**config.mk**
```make
export PLATFORM = asap7
export DESIGN_NAME = effect_cfg_sequencer_flat
export DESIGN_NICKNAME = d
export VERILOG_FILES = /design/src/rtl/effect_cfg_if.sv /design/src/rtl/effect_cfg_sequencer.sv /design/src/flat_wrapper.sv
export SDC_FILE = /design/constraint.sdc
export NUM_CORES = 1
export LEC_CHECK = 0
export BUFFER_PORTS_ARGS = -buffer_cell BUFx2_ASAP7_75t_R
export CORE_ASPECT_RATIO = 0.5
export CORE_MARGIN = 1.2
export CORE_UTILIZATION = 35
export CORNER = TC
export DETAILED_ROUTE_END_ITERATION = 16
export REMOVE_ABC_BUFFERS = 1
export SKIP_LAST_GASP = 1
export SLEW_MARGIN = 5
export SYNTH_ARGS = -nofsm -noshare
export SYNTH_HDL_FRONTEND = slang
export SYNTH_SLANG_ARGS = --single-unit
export TNS_END_PERCENT = 1
```
**constraint.sdc**
```tcl
# times in ps, capacitances in fF
create_clock -name clk -period 250 [get_ports clk]
set_input_delay 37.5 -clock clk [delete_from_list [all_inputs] [get_ports clk]]
set_output_delay 37.5 -clock clk [all_outputs]
set_load 1 [all_outputs]
```
**src/rtl/effect_cfg_if.sv**
```systemverilog
// Single-word config write bus: the sequencer drives a held request and the
// sink returns a one-cycle-or-longer accept.
interface effect_cfg_if;
    logic       cfg_valid;
    logic [2:0] cfg_addr;
    logic [4:0] cfg_data;
    logic       cfg_ack;

    modport master (output cfg_valid, output cfg_addr, output cfg_data, input cfg_ack);
    modport slave  (input cfg_valid, input cfg_addr, input cfg_data, output cfg_ack);
endinterface

```
**src/rtl/effect_cfg_sequencer.sv**
```systemverilog
// Pushes changed front-panel selections (effects, song, record mode) to the
// datapath register decoders; each burst starts only on an audio sample strobe.
module effect_cfg_sequencer #(
    parameter int ACK_TIMEOUT = 64,
    parameter int CNT_W       = 8
) (
    input  logic              clk,
    input  logic              reset,
    input  logic [16:0]       effect_choice_sel,
    input  logic [3:0]        song_name_sel,
    input  logic              record_mode_sel,
    input  logic              ready,
    effect_cfg_if.master      cfg,
    output logic              busy,
    output logic              cfg_error,
    output logic [CNT_W-1:0]  cfg_writes
);

    localparam int NF = 7;
    localparam int TW = (ACK_TIMEOUT > 1) ? $clog2(ACK_TIMEOUT) : 1;

    typedef enum logic [1:0] {IDLE, ARM, LOAD, SEND} state_t;

    state_t            state, state_next;
    logic [4:0]        field_in [NF];
    logic [4:0]        shadow   [NF];
    logic [NF-1:0]     dirty, dirty_next, changed, pending, clr, retry;
    logic [TW-1:0]     timer, timer_next;
    logic              valid_r, valid_next;
    logic [2:0]        addr_r, addr_next, sel;
    logic [4:0]        data_r, data_next;
    logic              error_next;
    logic [CNT_W-1:0]  writes_next;

    function automatic logic [2:0] lowest_set(input logic [NF-1:0] v);
        lowest_set = 3'd0;
        for (int i = NF - 1; i >= 0; i--) begin
            if (v[i]) lowest_set = 3'(i);
        end
    endfunction

    // Every field is zero-extended to the 5-bit bus width so shadows compare uniformly.
    always_comb begin
        field_in[0] = effect_choice_sel[4:0];
        field_in[1] = effect_choice_sel[9:5];
        field_in[2] = {3'b000, effect_choice_sel[11:10]};
        field_in[3] = {3'b000, effect_choice_sel[13:12]};
        field_in[4] = {2'b00, effect_choice_sel[16:14]};
        field_in[5] = {1'b0, song_name_sel};
        field_in[6] = {4'b0000, record_mode_sel};
        for (int i = 0; i < NF; i++) begin
            changed[i] = (field_in[i] != shadow[i]);
        end
    end

    assign pending = dirty | changed;
    assign sel     = lowest_set(dirty);

    always_comb begin
        state_next  = state;
        timer_next  = timer;
        valid_next  = valid_r;
        addr_next   = addr_r;
        data_next   = data_r;
        error_next  = cfg_error;
        writes_next = cfg_writes;
        clr         = '0;
        retry       = '0;
        case (state)
            IDLE: if (|dirty) state_next = ARM;
            ARM:  if (ready) state_next = LOAD;
            LOAD: begin
                if (|dirty) begin
                    clr        = 7'b1 << sel;
                    addr_next  = sel;
                    data_next  = shadow[sel];
                    valid_next = 1'b1;
                    timer_next = '0;
                    state_next = SEND;
                end else begin
                    state_next = IDLE;
                end
            end
            SEND: begin
                if (cfg.cfg_ack) begin
                    valid_next  = 1'b0;
                    writes_next = cfg_writes + 1'b1;
                    state_next  = (|pending) ? LOAD : IDLE;
                end else if (timer == TW'(ACK_TIMEOUT - 1)) begin
                    // Abandoned write is re-flagged so it retries on a later sample strobe.
                    valid_next = 1'b0;
                    error_next = 1'b1;
                    retry      = 7'b1 << addr_r;
                    state_next = IDLE;
                end else begin
                    timer_next = timer + 1'b1;
                end
            end
            default: state_next = IDLE;
        endcase
        // A fresh change outranks the load-clear on the same bit.
        dirty_next = (dirty & ~clr) | retry | changed;
    end

    always_ff @(posedge clk) begin
        if (reset) begin
            state      <= IDLE;
            timer      <= '0;
            valid_r    <= 1'b0;
            addr_r     <= 3'd0;
            data_r     <= 5'd0;
            cfg_error  <= 1'b0;
            cfg_writes <= '0;
            dirty      <= '1;
            for (int i = 0; i < NF; i++) shadow[i] <= field_in[i];
        end else begin
            state      <= state_next;
            timer      <= timer_next;
            valid_r    <= valid_next;
            addr_r     <= addr_next;
            data_r     <= data_next;
            cfg_error  <= error_next;
            cfg_writes <= writes_next;
            dirty      <= dirty_next;
            for (int i = 0; i < NF; i++) begin
                if (changed[i]) shadow[i] <= field_in[i];
            end
        end
    end

    assign cfg.cfg_valid = valid_r;
    assign cfg.cfg_addr  = addr_r;
    assign cfg.cfg_data  = data_r;
    assign busy          = (state != IDLE);

endmodule

```
**src/flat_wrapper.sv**
```systemverilog
// flat-port wrapper written by rule: the top's interface ports become plain ports
module effect_cfg_sequencer_flat 
#(
    parameter int ACK_TIMEOUT = 64,
    parameter int CNT_W       = 8
)
  (clk, reset, effect_choice_sel, song_name_sel, record_mode_sel, ready, busy, cfg_error, cfg_writes, cfg_cfg_valid, cfg_cfg_addr, cfg_cfg_data, cfg_cfg_ack);
  effect_cfg_if cfg_i ();
  input  logic clk;
  input  logic reset;
  input  logic [16:0] effect_choice_sel;
  input  logic [3:0] song_name_sel;
  input  logic record_mode_sel;
  input  logic ready;
  output logic busy;
  output logic cfg_error;
  output logic [CNT_W-1:0] cfg_writes;
  output wire logic [$bits(cfg_i.cfg_valid)-1:0] cfg_cfg_valid;
  output wire logic [$bits(cfg_i.cfg_addr)-1:0] cfg_cfg_addr;
  output wire logic [$bits(cfg_i.cfg_data)-1:0] cfg_cfg_data;
  input wire logic [$bits(cfg_i.cfg_ack)-1:0] cfg_cfg_ack;
  assign cfg_cfg_valid = cfg_i.cfg_valid;
  assign cfg_cfg_addr = cfg_i.cfg_addr;
  assign cfg_cfg_data = cfg_i.cfg_data;
  assign cfg_i.cfg_ack = cfg_cfg_ack;
  effect_cfg_sequencer #(.ACK_TIMEOUT(ACK_TIMEOUT), .CNT_W(CNT_W)) u_core (.clk(clk), .reset(reset), .effect_choice_sel(effect_choice_sel), .song_name_sel(song_name_sel), .record_mode_sel(record_mode_sel), .ready(ready), .cfg(cfg_i), .busy(busy), .cfg_error(cfg_error), .cfg_writes(cfg_writes));
endmodule
```
## Word level (Yosys, flattened, before mapping)

Memory sizes are Yosys's and may differ from the RTL's. A register that Yosys moved wholly into a read port is not among the register bits.
Index checks and enable logic that the tools add are counted.

- Output and inout port bits: 19
- Logic and storage cells: 110
- Memories kept: 1
- Bits in writable memories: 35
- Flip-flop bits (word level): 28
- Bits of input ports: 26

Memories:

| name | depth | bits a word | rd ports | clocked after Yosys merged registers in | wr ports | RTL line | RTL |
|---|---|---|---|---|---|---|---|
| u_core.shadow | 7 | 5 | 8 | 1 | 7 | effect_cfg_sequencer.sv:26 | `logic [4:0] shadow [NF];` |

- Add/subtract/negate cells: 2
- Bitwise operators: 13
- Eq/ne operators: 17
- Shifts and indexed selects: 2
- Reduce and logical (&&, ||, !) cells: 11
- Muxes and demuxes: 57

Operators by type and width:

| kind | count |
|---|---|
| $mux 5 | 7 |
| $mux 7 | 5 |
| $mux 1 | 26 |
| $mux 3 | 7 |
| $or 7x7->7 | 3 |
| $mux 6 | 3 |
| $reduce_or 7->1 | 2 |
| $shl 1x3->7 const A | 2 |
| $mux 2 | 6 |
| $pmux 6 s2 | 1 |
| $ne 2x5->1 | 2 |
| $ne 5x5->1 | 2 |
| $reduce_and 3->1 | 3 |
| $add 8x1->8 const B | 1 |
| $pmux 2 s4 | 1 |
| $and 7x7->7 | 1 |
| $not 7->7 | 1 |
| $or 1x1->1 | 7 |
| $add 6x1->6 const B | 1 |
| $eq 6x6->1 const B | 1 |
| $ne 2x2->1 const B | 3 |
| $ne 1x5->1 | 1 |
| $ne 3x5->1 | 1 |
| $ne 4x5->1 | 1 |
| other kinds (10) | 14 |

## Logic depth before layout (Yosys ltp)

Gate-level depths: netlist of run 1.

- Depth after elaboration: 14
- Mapped depth: 8
- Gate-level depth less buffers: 6

## Worst setup path after synthesis of run 1

No wires, ideal clock.

- Path type: flip-flop to flip-flop
- From: register u_core.dirty[0]
- To: register u_core.timer[1]
- Required time: 233.2 ps
- Path buffers: 1
- Cell stages (with the launch flop): 8
- Slack: -32.5 ps
- Setup time: 16.8 ps
- Data arrival time: 265.6 ps
- Period minus slack after synthesis: 282.5 ps
- Path through: DFFHQNx1 -> AND4x2 -> AO211x2 -> BUFx3 -> AOI22x1 -> AND2x2 -> XNOR2x1 -> AND2x2

- Cells in the longest elaborated chain, start to end: 3

RTL lines:

| what | RTL line | RTL |
|---|---|---|
| start: declaration | effect_cfg_sequencer.sv:27 | `logic [NF-1:0] dirty, dirty_next, changed, pending, clr, retry;` |
| start signal: assignment | effect_cfg_sequencer.sv:124 | `dirty <= dirty_next;` |
| $reduce_or 7->1 | effect_cfg_sequencer.sv:73 | `if (\|dirty) begin` |
| $ne 2x1->1 (no line) | -- |  |
| $reduce_and 4->1 (no line) | -- |  |
| end signal: assignment | effect_cfg_sequencer.sv:118 | `timer <= timer_next;` |
| end: declaration | effect_cfg_sequencer.sv:28 | `logic [TW-1:0] timer, timer_next;` |

Every way passes these cells.
A chain may end at the register's enable or synchronous reset.

## Worst setup path after layout of run 1

- From: register u_core.dirty[1]
- To: register u_core.dirty[3]

- Cells in the longest elaborated chain, start to end: 9
- Elaborated cells between the ends (all ways): 10
- Classes of those cells: shift (1); mux (4); bitwise (4); reduce/logical (1)

RTL lines:

| what | RTL line | RTL |
|---|---|---|
| $mux 3 (2 in series) | effect_cfg_sequencer.sv:38 | `if (v[i]) lowest_set = 3'(i);` |
| $shl 1x3->7 | effect_cfg_sequencer.sv:74 | `clr = 7'b1 << sel;` |
| $mux 7 * | effect_cfg_sequencer.sv:73 |  |
| $mux 7 * | effect_cfg_sequencer.sv:69 | `case (state)` |
| $not 7->7 * | effect_cfg_sequencer.sv:102 | `dirty_next = (dirty & ~clr) \| retry \| changed;` |
| $and 7x7->7 * | effect_cfg_sequencer.sv:102 |  |
| $or 7x7->7 * (2 in series) | effect_cfg_sequencer.sv:102 |  |

Mark *: on every way between the ends. The rest lies on a longest branch, timed or not.

==> qor.txt, run 1 <==
Half-perimeter wire length after placement: 654 um
M4 WL: 64 um
Syn Inst Count: 301
GRT Resource Usage Total: 0.0591
Most frequent cells in the layout: BUFx2 (88), DFFHQNx1 (55), BUFx3 (53)
Clk buf depth: 2
Fin cells: 478
RSZ-0062 raised after global routing: yes
Failing checks: negative setup slack
Number of H-tree levels: 2
Crit Reg-Reg Startpoint: u_core.dirty[1]
Final setup viols: 16
Peak Freq: 3840 MHz
Core Util, Final: 0.474
Core box area: 110 um^2
Iteration-0 DRC Markers: 59
First-pass GRT wire length: 1.33 mm
IO buf count: 44
Leak Pwr: 50.4 nW
Tcrit/Tclk final: 1.04
Share of layout cells above drive strength 1: 0.514
Worst-path maximum fanout: 5
Most used DFF post-synth: DFFHQNx1
Nets: 449
Num CTS Buffers: 5
Area grow syn2layout: 30.1%
Reg2Reg Depth: 6
Antenna Cells: 0
Routed M3 length: 378 um
Max Cap Viol: 0
Starting density of the core: 0.364
Seq/Total Area, Yosys: 0.401
Rel. slew slack: 0.821
Post-route ant nets: 0
Die footprint: 174 um^2
Final wirelength: 814 um
Grt ovf: 0
Mean Syn Cell Area: 0.133 um^2
Pin count of the biggest net entering global routing: 17
Drc violations: 0
TritonCTS clock tree: done
Peak supply drop: 2.93 mV
Vias post-DR: 3047
Inst Count DP: 422
Critical Path Source Type: flop
Mapped cell area: 40.0 um^2
Distinct cells, synth: 32
Worst endpoint data arrival time: 320 ps
Commonest non-fill, non-tap cell in the layout: BUFx2
Slew @ Worst Pin: 57.3 ps
1st-pass router iterations: 4
Die width: 17.5 um
Vias in the first global route: 2962
Vias/cell: 6.37
Num ports: 45
Routability congestion estimate: 0.598
R2R setup slack: -11 ps
Ys async rst share: 0
Root buf cell: BUFx4
Wire length on M2: 332 um
Row count: 27
Worst endpoint required time: 309 ps
Filler Cell Count: 555
WL per Instance: 1.70 um
Hold path endpoint: u_core.cfg_error
Ys Warns: 2
Minimum clock period: 261 ps
Power per cell area: 10500 nW/um^2
Status: complete, but fails checks
Clk_skew: 5.23 ps
Worst R2R End: u_core.dirty[3]
Clock Pin Slew Worst Setup and Hold Paths: 32 ps
Sink Count: 55
Hold Crit Start: reset
Final Max Slew Viols: 0
Setup crit end kind: flop
Setup CP Type: flop to flop
Final hold viol count: 0
Hold path depth: 2
DR top layer: M5
Clk Latency, worst-skew pair: 61 ps
FF+latch count, synth: 55
Die height: 9.96 um
Pwr Total: 0.000544 W
Final WS setup: -10.6 ps
Tightest Hold Check Type: input pin to flop
cells by family after synthesis:
logic type / synth area share
XOR/XNOR: 0.105
flip-flops: 0.401
AO/OA/AOI/OAI: 0.178
buffers and inverters: 0.0933
AND/OR/NAND/NOR: 0.223
worst max-delay path: stages, from the launching register on:
cell	delay, ps
DFFHQNx1	70
OA211x2	51
NOR2x1	26
BUFx3	30
AND4x1	34
NOR2x1	11
OR4x1	38
Yosys cell counts (all sizes together) (2+ instances only):
cell type	n	area, um^2
OR2	4	0.350
OR4	10	1.02
XOR2	9	1.44
AND4	3	0.321
AO32	2	0.233
OA21	11	1.12
AND3	17	1.49
XNOR2	17	2.76
NAND2	18	1.57
DFFHQN	55	16.0
AOI211	6	1.05
AO21	7	0.612
OR3	13	1.14
OA211	11	1.28
OR5	5	0.583
INV	36	1.57
BUF	29	2.16
AOI21	7	0.816
AND2	12	1.11
AO221	2	0.292
NOR2	14	1.22
OAI21	7	0.816
state kept, by name, summed over array words and instances (netlist names):
signal and cells:
u_core.shadow 22, u_core.cfg_writes 8, u_core.dirty 7, u_core.timer 6, u_core.cfg.cfg_data 5, u_core.cfg.cfg_addr 3
u_core.state 2, u_core.cfg.cfg_valid 1, u_core.cfg_error 1
routing by layer:
layer  up-vias  track usage
M1        1242            -
M2        1619        0.130
M3         149        0.118
M4          37       0.0184
M5           0       0.0206
M6           0            0
M7           -            0
where the power goes:
group          total [W]  switching [W]  internal (W)
combinational  0.0000991      0.0000395     0.0000595
sequential      0.000276     0.00000887      0.000267
clock           0.000169      0.0000823     0.0000866
per-stage QoR:
stage / TNS (ps) / hold slack (ps) / area, um^2 / worst slack, ps
floorplan: -188 / 26.9 / 37.8 / -29.4
global placement: -58.3 / 45.1 / 47.4 / -13.0
detailed placement: -91.2 / 45.5 / 47.4 / -15.9
CTS: -82.7 / 1.33 / 52.0 / -8.51
global route: -222 / 2.17 / 52.0 / -19.8
finish: -100 / 3.43 / 52.0 / -10.6
area by class of cell:
type	count	area, um^2	area share
clock buffers	8	1.12	0.0216
inverters	36	1.57	0.0303
multi-input cells	181	20.2	0.389
flip-flops and latches	55	16.0	0.308
well taps	54	1.57	0.0303
repair buffers	144	11.5	0.221
worst max-delay path by stage:
stage                      endpoint                 from  slack [ps]
2_1_floorplan  u_core.cfg_writes[7]      u_core.state[0]         -29
3_3_place_gp        u_core.state[1]  u_core.shadow[5][2]         -13
3_5_place_dp        u_core.state[1]  u_core.shadow[5][2]         -16
4_1_cts             u_core.state[1]  u_core.shadow[5][1]          -9
5_1_grt             u_core.dirty[1]      u_core.state[0]         -20
6_report            u_core.dirty[3]      u_core.dirty[1]         -11
what timing repair did:
item / in CTS / in global routing
resized for setup: 0 / 0
hold buffers: 44 / 0
setup buffers: 4 / 0
endpoints found under the hold margin: 22 / 0
pin swaps: 5 / 4
endpoints found under the setup margin: 16 / 20
cloned: 0 / 0
Note: power is estimated with default switching activity, not from simulation.
==> inputs of run 2 (changes only) <==
ABC_AREA = 1   (was not set)
clock period = 240 ps   (was 250 ps; I/O delays follow)
==> run 2 against run 1 <==
The flow still finishes with violations (negative setup slack). First-iteration DRC count decreased by 68%. Maximum frequency rose by 5.9%. Non-clock buffer count down 8. Via count is 4.8% higher. Flip-flop and latch count unchanged. Core utilization decreased by 1.7 points. Count of clock-buffer cells in the layout is 2 lower. Clock power is essentially flat. Worst hold slack improved by 5.2 ps. Largest power group unchanged. Highest routed layer unchanged.
==> qor.txt, run 2 <==
Rel. slew slack: 0.763 (was 0.821)
Peak supply drop: 4.27 mV (was 2.93 mV)
Die width: 18.7 um (was 17.5 um)
Worst Path Buf+Inv: 2 (was 1)
CP peak stage delay: 59 ps (was 70 ps)
Reg2Reg Depth: 7 (was 6)
Syn Inst Count: 370 (was 301)
Post-synth top area share: 0.347 (was 0.401)
Vias post-DR: 3192 (was 3047)
M4 usage: 0.0170 (was 0.0184)
Distinct cells, synth: 27 (was 32)
Tcrit/Tclk final: 1.03 (was 1.04)
M3 Usage GRT: 0.105 (was 0.118)
Most frequent CP cell: AOI21x1 (was NOR2x1)
Biggest register: u_core.shadow (unchanged)
R2R setup slack: -6 ps (was -11 ps)
Largest register FFs: 22 (unchanged)
Worst Setup EP: u_core.state[0] (was u_core.dirty[3])
Biggest regs: u_core.shadow x22, u_core.cfg_writes x8, u_core.dirty x7 (unchanged)
Ys async rst share: 0 (unchanged)
Sink Count: 55 (unchanged)
Seq/Total Area, Yosys: 0.347 (was 0.401)
Core box area: 127 um^2 (was 110 um^2)
Iteration-0 DRC Markers: 19 (was 59)
M4 WL: 55 um (was 64 um)
Share of layout cells above drive strength 1: 0.440 (was 0.514)
Number of H-tree levels: 2 (unchanged)
Leak Pwr: 55.3 nW (was 50.4 nW)
Pin count of the biggest net entering global routing: 17 (unchanged)
Wire length on M2: 404 um (was 332 um)
Crit path max-delay cell type: DFFHQNx1 (unchanged)
Worst R2R End: u_core.state[0] (was u_core.dirty[3])
TNS Setup: -25.3 ps (was -100 ps)
Vias in the first global route: 3152 (was 2962)
Worst endpoint data arrival time: 295 ps (was 320 ps)
Setup CP Type: flop to flop (unchanged)
Clk_skew: 4.15 ps (was 5.23 ps)
Final WS setup: -6.06 ps (was -10.6 ps)
Slew @ Worst Pin: 75.8 ps (was 57.3 ps)
Clk Latency, worst-skew pair: 60 ps (was 61 ps)
Mapped cell area: 46.2 um^2 (was 40.0 um^2)
Row count: 29 (was 27)
Routability congestion estimate: 0.539 (was 0.598)
Max Cap Viol: 0 (unchanged)
Worst endpoint required time: 289 ps (was 309 ps)
Place WS: -9.62 ps (was -15.9 ps)
Final Max Slew Viols: 0 (unchanged)
GRT Resource Usage Total: 0.0558 (was 0.0591)
Core Util, Final: 0.457 (was 0.474)
Area leader, netlist: DFFHQNx1 (unchanged)
Mean Syn Cell Area: 0.125 um^2 (was 0.133 um^2)
Most instantiated cells after synthesis: DFFHQNx1 (55), INVx1 (52), NAND2x1 (43) (was DFFHQNx1 (55), INVx1 (36), BUFx2 (26))
Grt ovf: 0 (unchanged)
CP top delay family: simple AND/OR/NAND/NOR gates (unchanged)
Stages on worst setup path: 7 (was 6)
Area grow syn2layout: 25.3% (was 30.1%)
Root buf cell: BUFx4 (unchanged)
Critical path origin: u_core.timer[2] (was u_core.dirty[1])
Commonest non-fill, non-tap cell in the layout: BUFx2 (unchanged)
Final wirelength: 869 um (was 814 um)
GRT busiest layer: M2 (unchanged)
Nets: 512 (was 449)
Setup crit end kind: flop (unchanged)
Die footprint: 196 um^2 (was 174 um^2)
Post-route cell area: 57.9 um^2 (was 52.0 um^2)
Worst-path cell chain: OR4x1 > NOR2x1 > BUFx3 > AOI21x1 > BUFx6f > OR3x1 > AOI21x1 (was OA211x2 > NOR2x1 > BUFx3 > AND4x1 > NOR2x1 > OR4x1)
Dpl cell area: 52.7 um^2 (was 47.4 um^2)
WL per Instance: 1.60 um (was 1.70 um)
Ys Warns: 2 (unchanged)
GR M2 Demand/Resource: 0.134 (was 0.130)
Power per cell area: 13200 nW/um^2 (was 10500 nW/um^2)
Final setup viols: 12 (was 16)
Num CTS Buffers: 5 (unchanged)
Clock Pin Slew Worst Setup and Hold Paths: 32 ps (about the same)
Most frequent cells in the layout: BUFx2 (89), DFFHQNx1 (54), INVx1 (51) (was BUFx2 (88), DFFHQNx1 (55), BUFx3 (53))
Crit Reg-Reg Startpoint: u_core.timer[2] (was u_core.dirty[1])
Critical Path Source Type: flop (unchanged)
1st-pass router iterations: 3 (was 4)
IO buf count: 44 (unchanged)
Status: complete, but fails checks (unchanged)
Drc violations: 0 (unchanged)
Final hold viol count: 0 (unchanged)
Vias/cell: 5.87 (was 6.37)
Synth area leaders: DFFHQNx1 (35%), NAND2x1 (8.1%), OAI21x1 (7.3%), XNOR2x2 (6.2%), NOR2x1 (5.7%) (was DFFHQNx1 (40%), XNOR2x2 (6.0%), BUFx2 (4.7%), INVx1 (3.9%), NAND2x1 (3.9%))
Minimum clock period: 246 ps (was 261 ps)
Most common cell in the netlist: DFFHQNx1 (unchanged)
Clk buf depth: 2 (unchanged)
Starting density of the core: 0.364 (about the same)
Post-route ant nets: 0 (unchanged)
Antenna Cells: 0 (unchanged)
Die height: 10.5 um (was 9.96 um)
TritonCTS clock tree: done (unchanged)
First-pass GRT wire length: 1.42 mm (was 1.33 mm)
Worst-path maximum fanout: 4 (was 5)
Routed M3 length: 375 um (was 378 um)
Failing checks: negative setup slack (unchanged)
FF+latch count, synth: 55 (unchanged)
Num ports: 45 (unchanged)
Most used DFF post-synth: DFFHQNx1 (unchanged)
Tightest Hold Check Type: input pin to flop (unchanged)
RSZ-0062 raised after global routing: yes (unchanged)
Peak Freq: 4060 MHz (was 3840 MHz)
Half-perimeter wire length after placement: 691 um (was 654 um)
==> run 2: cell types whose count changed after synthesis, moves of 6 or more <==
cell	delta
NAND2x2	+8
OAI21x1	+22
OR4x1	-6
OA211x2	-8
NAND2x1	+25
AOI21x1	+14
NOR2x1	+16
INVx1	+16
OR3x1	-9
NAND3x1	+7
==> run 2: repair_timing <==
item,4_1_cts,5_1_grt
hold buffers,45,0
endpoints found under the hold margin,23,0
pin swaps,5,5
setup buffers,3,3
gates resized for setup,5,3
endpoints found under the setup margin,22,26
==> run 2: area by class of cell <==
cell class	instances	area [um^2]
clock buffer	6	0.948
clock inverter	1	0.0729
fill	670	68.9
inverter	56	2.52
multi-input combinational	232	25.9
sequential	55	16.1
tap	58	1.69
timing repair buffer	136	10.8
==> run 2: metrics by stage <==
stage | power (W) | hold slack [ps] | cells
finish | 0.000763 | 8.68 | 544
CTS | 0.000764 | 7.21 | 541
detailed placement | 0.000580 | 43.9 | 486
global placement | 0.000580 | 43.8 | 486
floorplan | 0.000495 | 25.4 | 343
global route | 0.000790 | 5.93 | 544
==> run 2: where the power goes <==
part           internal [W]  switching (W)
clock             0.0000814      0.0000895
sequential         0.000301      0.0000218
combinational      0.000135       0.000134
==> run 2: logic make-up after synthesis <==
family                 after synthesis  share of synthesized area
XOR/XNOR                            25                     0.0868
AND/OR/NAND/NOR                    132                      0.284
AO/OA/AOI/OAI                       75                      0.182
buffers and inverters               83                      0.100
flip-flops                          55                      0.347
==> run 2: worst register-to-register path, stage delays in order (launching register included) <==
cell and delay [ps]:
DFFHQNx1 59, OR4x1 49, NOR2x1 25, BUFx3 25
AOI21x1 13, BUFx6f 24, OR3x1 29, AOI21x1 13
==> run 2: per-layer routing <==
| metal | share of wire | vias up |
|---|---|---|
| M5 | 0.038 | 0 |
| M7 | 0 | - |
| M3 | 0.43 | 113 |
| M4 | 0.063 | 29 |
| M6 | 0 | 0 |
| M2 | 0.46 | 1673 |
| M1 | - | 1377 |
==> run 2: worst min path at each step <==
stage                                from                  end  slack [ps]  depth (start not counted)
finish               effect_choice_sel[0]  u_core.shadow[0][0]           9                          3
global route         effect_choice_sel[4]  u_core.shadow[0][4]           6                          3
CTS                  effect_choice_sel[0]  u_core.shadow[0][0]           7                          3
detailed placement       song_name_sel[1]  u_core.shadow[5][1]          44                          1
global placement    effect_choice_sel[15]  u_core.shadow[4][1]          44                          1
floorplan            effect_choice_sel[0]  u_core.shadow[0][0]          25                          0
